<file path="src/rtl/tl_probe_pkg.sv">
// Shared types for the TileLink channel-B probe sequencer: FSM states, opcodes,
// cap/permission/report encodings and the permission downgrade rule.
package tl_probe_pkg;

  typedef enum logic [2:0] {
    S_IDLE, S_LOOKUP, S_WAIT, S_UPDATE, S_DREQ, S_DSEND, S_ACK
  } state_e;

  localparam logic [2:0] PROBE          = 3'd6;
  localparam logic [2:0] PROBE_ACK      = 3'd4;
  localparam logic [2:0] PROBE_ACK_DATA = 3'd5;

  typedef enum logic [1:0] {CAP_TOT = 2'd0, CAP_TOB = 2'd1, CAP_TON = 2'd2} cap_e;
  typedef enum logic [1:0] {PERM_N = 2'd0, PERM_B = 2'd1, PERM_T = 2'd2} perm_e;
  typedef enum logic [2:0] {
    RPT_TTOB = 3'd0, RPT_TTON = 3'd1, RPT_BTON = 3'd2,
    RPT_TTOT = 3'd3, RPT_BTOB = 3'd4, RPT_NTON = 3'd5
  } rpt_e;

  typedef struct packed {
    perm_e perm;
    rpt_e  rpt;
  } perm_upd_t;

  // new = min(current, 2 - cap); any cap beyond toB (including 3) caps at N
  function automatic perm_upd_t perm_update(input logic [1:0] perm, input logic [1:0] cap);
    perm_upd_t  r;
    logic [1:0] lim;
    case (cap)
      CAP_TOT: lim = PERM_T;
      CAP_TOB: lim = PERM_B;
      default: lim = PERM_N;
    endcase
    r.perm = (perm < lim) ? perm_e'(perm) : perm_e'(lim);
    case ({perm, r.perm})
      {PERM_T, PERM_T}: r.rpt = RPT_TTOT;
      {PERM_T, PERM_B}: r.rpt = RPT_TTOB;
      {PERM_T, PERM_N}: r.rpt = RPT_TTON;
      {PERM_B, PERM_B}: r.rpt = RPT_BTOB;
      {PERM_B, PERM_N}: r.rpt = RPT_BTON;
      default:          r.rpt = RPT_NTON;
    endcase
    return r;
  endfunction

endpackage

</file>
<file path="src/rtl/tl_probe_ctrl.sv">
// Channel-B probe sequencer: tag lookup, permission downgrade, ProbeAck/ProbeAckData on C.
// Define TL_PROBE_ERR_CHECK_EN to add the sticky `err` output for malformed B requests.
module tl_probe_ctrl
  import tl_probe_pkg::*;
#(
  parameter int ADDR_W   = 32,
  parameter int DATA_W   = 32,
  parameter int MAX_SIZE = 6
) (
  input  logic              clock,
  input  logic              reset,
  input  logic              b_valid,
  output logic              b_ready,
  input  logic [2:0]        b_opcode,
  input  logic [1:0]        b_param,
  input  logic [3:0]        b_size,
  input  logic              b_source,
  input  logic [ADDR_W-1:0] b_address,
  output logic              lkp_valid,
  input  logic              lkp_ready,
  output logic [ADDR_W-1:0] lkp_address,
  input  logic              lkp_resp_valid,
  input  logic [1:0]        lkp_perm,
  input  logic              lkp_dirty,
  output logic              perm_wr,
  output logic [1:0]        perm_new,
  output logic              dat_req,
  output logic [3:0]        dat_beat,
  input  logic [DATA_W-1:0] dat_rdata,
  output logic              c_valid,
  input  logic              c_ready,
  output logic [2:0]        c_opcode,
  output logic [2:0]        c_param,
  output logic [3:0]        c_size,
  output logic              c_source,
  output logic [ADDR_W-1:0] c_address,
  output logic [DATA_W-1:0] c_data,
`ifdef TL_PROBE_ERR_CHECK_EN
  output logic              err,
`endif
  output logic              busy
);

  localparam logic [3:0] BB_LOG = 4'($clog2(DATA_W / 8));
  localparam logic [3:0] MAX_SZ = 4'(MAX_SIZE);

  state_e              state_q, state_d;
  logic [1:0]          cap_q;
  logic [3:0]          size_q, last_q, cnt_q, cnt_d;
  logic                src_q, wr_q, dtx_q, first_q;
  logic [ADDR_W-1:0]   addr_q;
  logic [DATA_W-1:0]   data_q;
  perm_e               nperm_q;
  rpt_e                rpt_q;
  perm_upd_t           upd;
  logic                bad, b_fire;
  logic [3:0]          sz_clamp, nlast;

  assign b_fire   = b_valid && (state_q == S_IDLE);
  assign upd      = perm_update(lkp_perm, cap_q);
  assign sz_clamp = (b_size > MAX_SZ) ? MAX_SZ : b_size;
  // last beat index = beats - 1; sub-beat sizes still take one beat
  assign nlast    = (sz_clamp <= BB_LOG) ? 4'd0 : (4'd1 << (sz_clamp - BB_LOG)) - 4'd1;

`ifdef TL_PROBE_ERR_CHECK_EN
  logic err_q;
  assign bad = (b_opcode != PROBE) || (b_param == 2'd3);
  assign err = err_q;
  always_ff @(posedge clock) begin
    if (reset)               err_q <= 1'b0;
    else if (b_fire && bad)  err_q <= 1'b1;
  end
`else
  logic unused_opcode;
  assign bad           = 1'b0;
  assign unused_opcode = ^b_opcode;
`endif

  always_ff @(posedge clock) begin
    if (reset) begin
      state_q <= S_IDLE;
      cnt_q   <= '0;
      cap_q   <= '0;
      size_q  <= '0;
      src_q   <= 1'b0;
      addr_q  <= '0;
      last_q  <= '0;
      nperm_q <= PERM_N;
      rpt_q   <= RPT_TTOB;
      wr_q    <= 1'b0;
      dtx_q   <= 1'b0;
      first_q <= 1'b0;
      data_q  <= '0;
    end else begin
      state_q <= state_d;
      cnt_q   <= cnt_d;
      first_q <= (state_q == S_DREQ);
      if (b_fire) begin
        cap_q  <= b_param;
        size_q <= b_size;
        src_q  <= b_source;
        addr_q <= b_address;
        last_q <= nlast;
        rpt_q  <= RPT_NTON;
      end
      if (state_q == S_WAIT && lkp_resp_valid) begin
        nperm_q <= upd.perm;
        rpt_q   <= upd.rpt;
        wr_q    <= (upd.perm != lkp_perm);
        dtx_q   <= lkp_dirty && (lkp_perm == PERM_T);
      end
      // read data is only present in the first DSEND cycle; hold it until the fire
      if (state_q == S_DSEND && first_q) data_q <= dat_rdata;
    end
  end

  always_comb begin
    state_d = state_q;
    cnt_d   = cnt_q;
    case (state_q)
      S_IDLE:   if (b_valid) begin
                  state_d = bad ? S_ACK : S_LOOKUP;
                  cnt_d   = '0;
                end
      S_LOOKUP: if (lkp_ready) state_d = S_WAIT;
      S_WAIT:   if (lkp_resp_valid) state_d = S_UPDATE;
      S_UPDATE: state_d = dtx_q ? S_DREQ : S_ACK;
      S_DREQ:   state_d = S_DSEND;
      S_DSEND:  if (c_ready) begin
                  if (cnt_q == last_q) state_d = S_IDLE;
                  else begin
                    cnt_d   = cnt_q + 4'd1;
                    state_d = S_DREQ;
                  end
                end
      S_ACK:    if (c_ready) state_d = S_IDLE;
      default:  state_d = S_IDLE;
    endcase
  end

  always_comb begin
    b_ready     = (state_q == S_IDLE);
    busy        = (state_q != S_IDLE);
    lkp_valid   = (state_q == S_LOOKUP);
    lkp_address = addr_q;
    perm_wr     = (state_q == S_UPDATE) && wr_q;
    perm_new    = nperm_q;
    dat_req     = (state_q == S_DREQ);
    dat_beat    = cnt_q;
    c_valid     = (state_q == S_DSEND) || (state_q == S_ACK);
    c_opcode    = (state_q == S_DSEND) ? PROBE_ACK_DATA : PROBE_ACK;
    c_param     = rpt_q;
    c_size      = size_q;
    c_source    = src_q;
    c_address   = addr_q;
    c_data      = '0;
    if (state_q == S_DSEND) c_data = first_q ? dat_rdata : data_q;
  end

endmodule

</file>
<file path="config.mk">
export PLATFORM = ihp-sg13g2
export DESIGN_NAME = tl_probe_ctrl
export DESIGN_NICKNAME = d
export VERILOG_FILES = /design/src/rtl/tl_probe_pkg.sv /design/src/rtl/tl_probe_ctrl.sv
export SDC_FILE = /design/constraint.sdc
export NUM_CORES = 1
export LEC_CHECK = 0
export BUFFER_PORTS_ARGS = -buffer_cell sg13g2_buf_2
export CORE_ASPECT_RATIO = 2
export CORE_UTILIZATION = 47
export CTS_CLUSTER_SIZE = 6
export DETAILED_ROUTE_END_ITERATION = 8
export PLACE_DENSITY = 0.78
export SLEW_MARGIN = 30
export SYNTH_ARGS = -nofsm -noshare
export SYNTH_HDL_FRONTEND = slang
export SYNTH_SLANG_ARGS = --single-unit
</file>
<file path="constraint.sdc">
create_clock -name clock -period 1 [get_ports clock]
set_input_delay 0.05 -clock clock [delete_from_list [all_inputs] [get_ports clock]]
set_output_delay 0.05 -clock clock [all_outputs]
set_load 0.005 [all_outputs]
</file>
==> impl_metrics.csv <==
group,metric,value,unit
run_status,status,"finished with violations",
run_status,violations,"fanout limit, setup timing",
critical_path,path_cells,"buf_2 -> buf_4 -> nand2_1 -> a21oi_2 -> buf_2",
logic_synthesis,ys_ff_latch,90,
critical_path,worstPathBufferInverterCount,3,
timing,drv_fanout,1,
logic_synthesis,netlist_area,9280,sq um
grt,antenna_found_initial,0,
placement,gp_congestion,0.597,
run,cap_viol_max_count,0,
detailed_routing,drt_iter0_markers,481,
timing,report.final.slew_viol_count,0,
logic_synthesis,synth_top_area_frac,0.475,
critical_path,worstPathMaxFanout,8,
detailed_routing,via_count,5465,
floorplan,start_util,0.478,
final_layout,area_delta_synth_final,62.4,%
critical_path,crit_type,"flop to output port",
timing,rsz0062_at_grt,"yes",
cts,clock_latency,0.30,ns
critical_path,critPathLaunchType,"flop",
final_layout,drive_gt1_frac,0.482,
detailed_routing,antenna_left,0,
logic_synthesis,postSynthAreaPerCell,15.6,sq um
timing,finalCritPeriodShare,1.14,
floorplan,fp.dieH,234,um
detailed_routing,post_drt_via_cell_ratio,5.41,
hold_path,hp-class,"primary input to flop",
detailed_routing,drcViolationCount,0,
cts,clock-sinks,90,
timing,slew_headroom,0.891,
logic_synthesis,yosysTopAreaCell,"dfrbpq_1",
critical_path,crit_top_cell,"buf_2",
logic_synthesis,synthTopCellsByArea,"dfrbpq_1 (47%), nand2_1 (13%), a21oi_1 (7.2%)",
grt,grt_max_degree,17,
grt,grt-ovfl-total,0,
final_layout,num-nets-final,1089,
final_layout,fillers,709,
critical_path,critPathTopFamily,"buffers and inverters",
grt,grt_pass1_vias,5453,
hold_path,hold_end,"dat_beat[2]",
timing,setup_slack,-0.136,ns
timing,hold_viol,0,
floorplan,fp.coreArea,19400,sq um
critical_path,r2r-start,"state_q[1]",
placement,pre_cts_slack,-0.0615,ns
detailed_routing,wire_per_inst,26.8,um
power_and_ir_drop,p_per_area,682,nW/um^2
timing,fmax,880,MHz
final_layout,multi_input_area,4380,sq um
critical_path,cpMaxStageDelayCell,"dfrbpq_2",
grt,grtUsageTotal,0.108,
critical_path,end_kind,"output port",
critical_path,ff2ff_path_depth,8,
placement,portBuffers,196,
logic_synthesis,synth_cell_types,35,
logic_synthesis,yosys_warnings,1,
critical_path,reg2reg_to,"data_q[16]",
final_layout,diodes,0,
detailed_routing,drt_wl_total,27.1,mm
cts,cts_tree,"done",
placement,postPlaceCellArea,11700,sq um
floorplan,rows,52,
hold_path,worstHoldStart,"b_valid",
timing,worst_pin_slew,0.272,ns
timing,tns,-8.00,ns
placement,hpwl,17.0,mm
critical_path,arrival,1.09,ns
floorplan,dieArea,31400,sq um
detailed_routing,drtPass1Iterations,4,
floorplan,num_tap_cells,0,
cts,clkTransAtPathRegs,0.03,ns
power_and_ir_drop,leakage,436,nW
timing,whs,0.0540,ns
timing,skew,0.00242,ns
cts,cts_root_buf,"buf_8",
logic_synthesis,synth_cells,596,
timing,period_needed,1.14,ns
cts,cts_buffers,17,
timing,setup_viol,113,
hold_path,min_path_cells,4,
critical_path,critical_path.max_stage_delay,0.20,ns
grt,grt_pass1_wl,37.8,mm
critical_path,crit_required,0.95,ns
critical_path,r2r_slack,-0.11,ns
cts,cts_buffer_depth,2,
final_layout,stdcell_area,15100,sq um
power_and_ir_drop,ir_drop,13.5,mV
placement,dp.cells,886,
cts,htreeDepth,4,
final_layout,layout.cells.non_filler,1010,
final_layout,final-seq-area,4420,sq um
floorplan,boundaryPins,202,
floorplan,die_w,134,um
logic_synthesis,yosysSeqAreaShare,0.475,
-- per-stage QoR --
step | utilization | power, mW
floorplan | - | 5.73
global placement | 0.604 | 6.10
detailed placement | 0.604 | 6.12
CTS | 0.730 | 9.92
global route | 0.776 | 10.5
finish | 0.776 | 10.3
-- final cells by class --
type                            instances  share of cell area
Timing Repair Buffer                  379               0.315
Sequential cell                        90               0.293
Multi-Input combinational cell        413               0.291
Clock buffer                           17              0.0497
Tie cell                               92              0.0443
Inverter                               13             0.00493
Clock inverter                          6             0.00217
-- layout by cell type (no fill, tap or decap), types with 5 or more instances in the layout --
cell type	synthesis	final
a21oi_1	74	29
a21oi_2	46	91
buf_1	55	46
buf_16	4	31
buf_2	5	216
buf_4	7	9
buf_8	7	19
dfrbpq_1	90	86
dlygate4sd3_1	0	75
inv_1	12	17
nand2_1	163	112
nand2_2	50	101
nand3_1	5	5
nor2_1	13	13
nor3_1	13	7
nor3_2	3	9
o21ai_1	8	8
tiehi	1	91
-- layer usage --
layer | wire length (um) | global-route usage
Metal2 | 14800 | 0.289
Metal3 | 10800 | 0.155
Metal4 | 1520 | 0.00364
Metal5 | 0 | 0
-- kinds of logic after synthesis --
| group | synth area share |
|---|---|
| compound gates | 0.159 |
| buf+inv | 0.104 |
| other cells | 0.00156 |
| mux | 0.00391 |
| flops | 0.475 |
| xor+xnor | 0.00625 |
| simple gates | 0.251 |
-- worst max path at each step --
stage / from / to / slack, ns / cells past startpoint
6_report: first_q / c_data[17] / -0.14 / 5
3_5_place_dp: state_q[0] / c_data[2] / -0.06 / 6
3_3_place_gp: state_q[0] / c_data[6] / -0.03 / 6
4_1_cts: state_q[2] / c_data[2] / -0.12 / 6
5_1_grt: first_q / c_data[17] / -0.22 / 6
2_1_floorplan: state_q[0] / c_address[0] / 0.002 / 8
-- registers in the layout, indices dropped and copies added, names as in the netlist --
register   flops
cap_q          2
c_source       1
dtx_q          1
perm_new       2
dat_beat       4
data_q        32
c_size         4
c_param        3
first_q        1
state_q        3
wr_q           1
c_address     32
last_q         4
-- report_power, final --
| group | internal (mW) | switching, mW | total [mW] |
|---|---|---|---|
| clock network | 2.41 | 1.15 | 3.56 |
| logic | 0.869 | 0.682 | 1.55 |
| registers | 5.08 | 0.0885 | 5.17 |
-- Yosys cell counts (all sizes together) --
| library cell | instances |
|---|---|
| nand2 | 213 |
| a21oi | 120 |
| dfrbpq | 90 |
| buf | 78 |
| nor3 | 16 |
| nor2 | 14 |
| inv | 13 |
| o21ai | 8 |
| nand3 | 5 |
| nor2b | 5 |
| nand2b | 4 |
| or3 | 4 |
| xor2 | 4 |
| a21o | 3 |
| and2 | 3 |
| or2 | 3 |
| a22oi | 2 |
| and3 | 2 |
| mux2 | 2 |
| nor4 | 2 |
| nand3b | 1 |
| nand4 | 1 |
| or4 | 1 |
| tiehi | 1 |
| tielo | 1 |
-- worst min-delay path: cells and delay by family --
| kind | cells | cell delay (ns) |
|---|---|---|
| AO/OA/AOI/OAI | 3 | 0.16 |
| buffers and inverters | 1 | 0.10 |
-- timing repair --
action                                  CTS  global route
setup buffers                            16            16
pin swaps                                 7            53
gates resized for setup                  61           122
endpoints found under the setup margin   67           122
hold buffers                             75             0
endpoints found under the hold margin    74             0
Note: power is estimated with default switching activity, not from simulation.
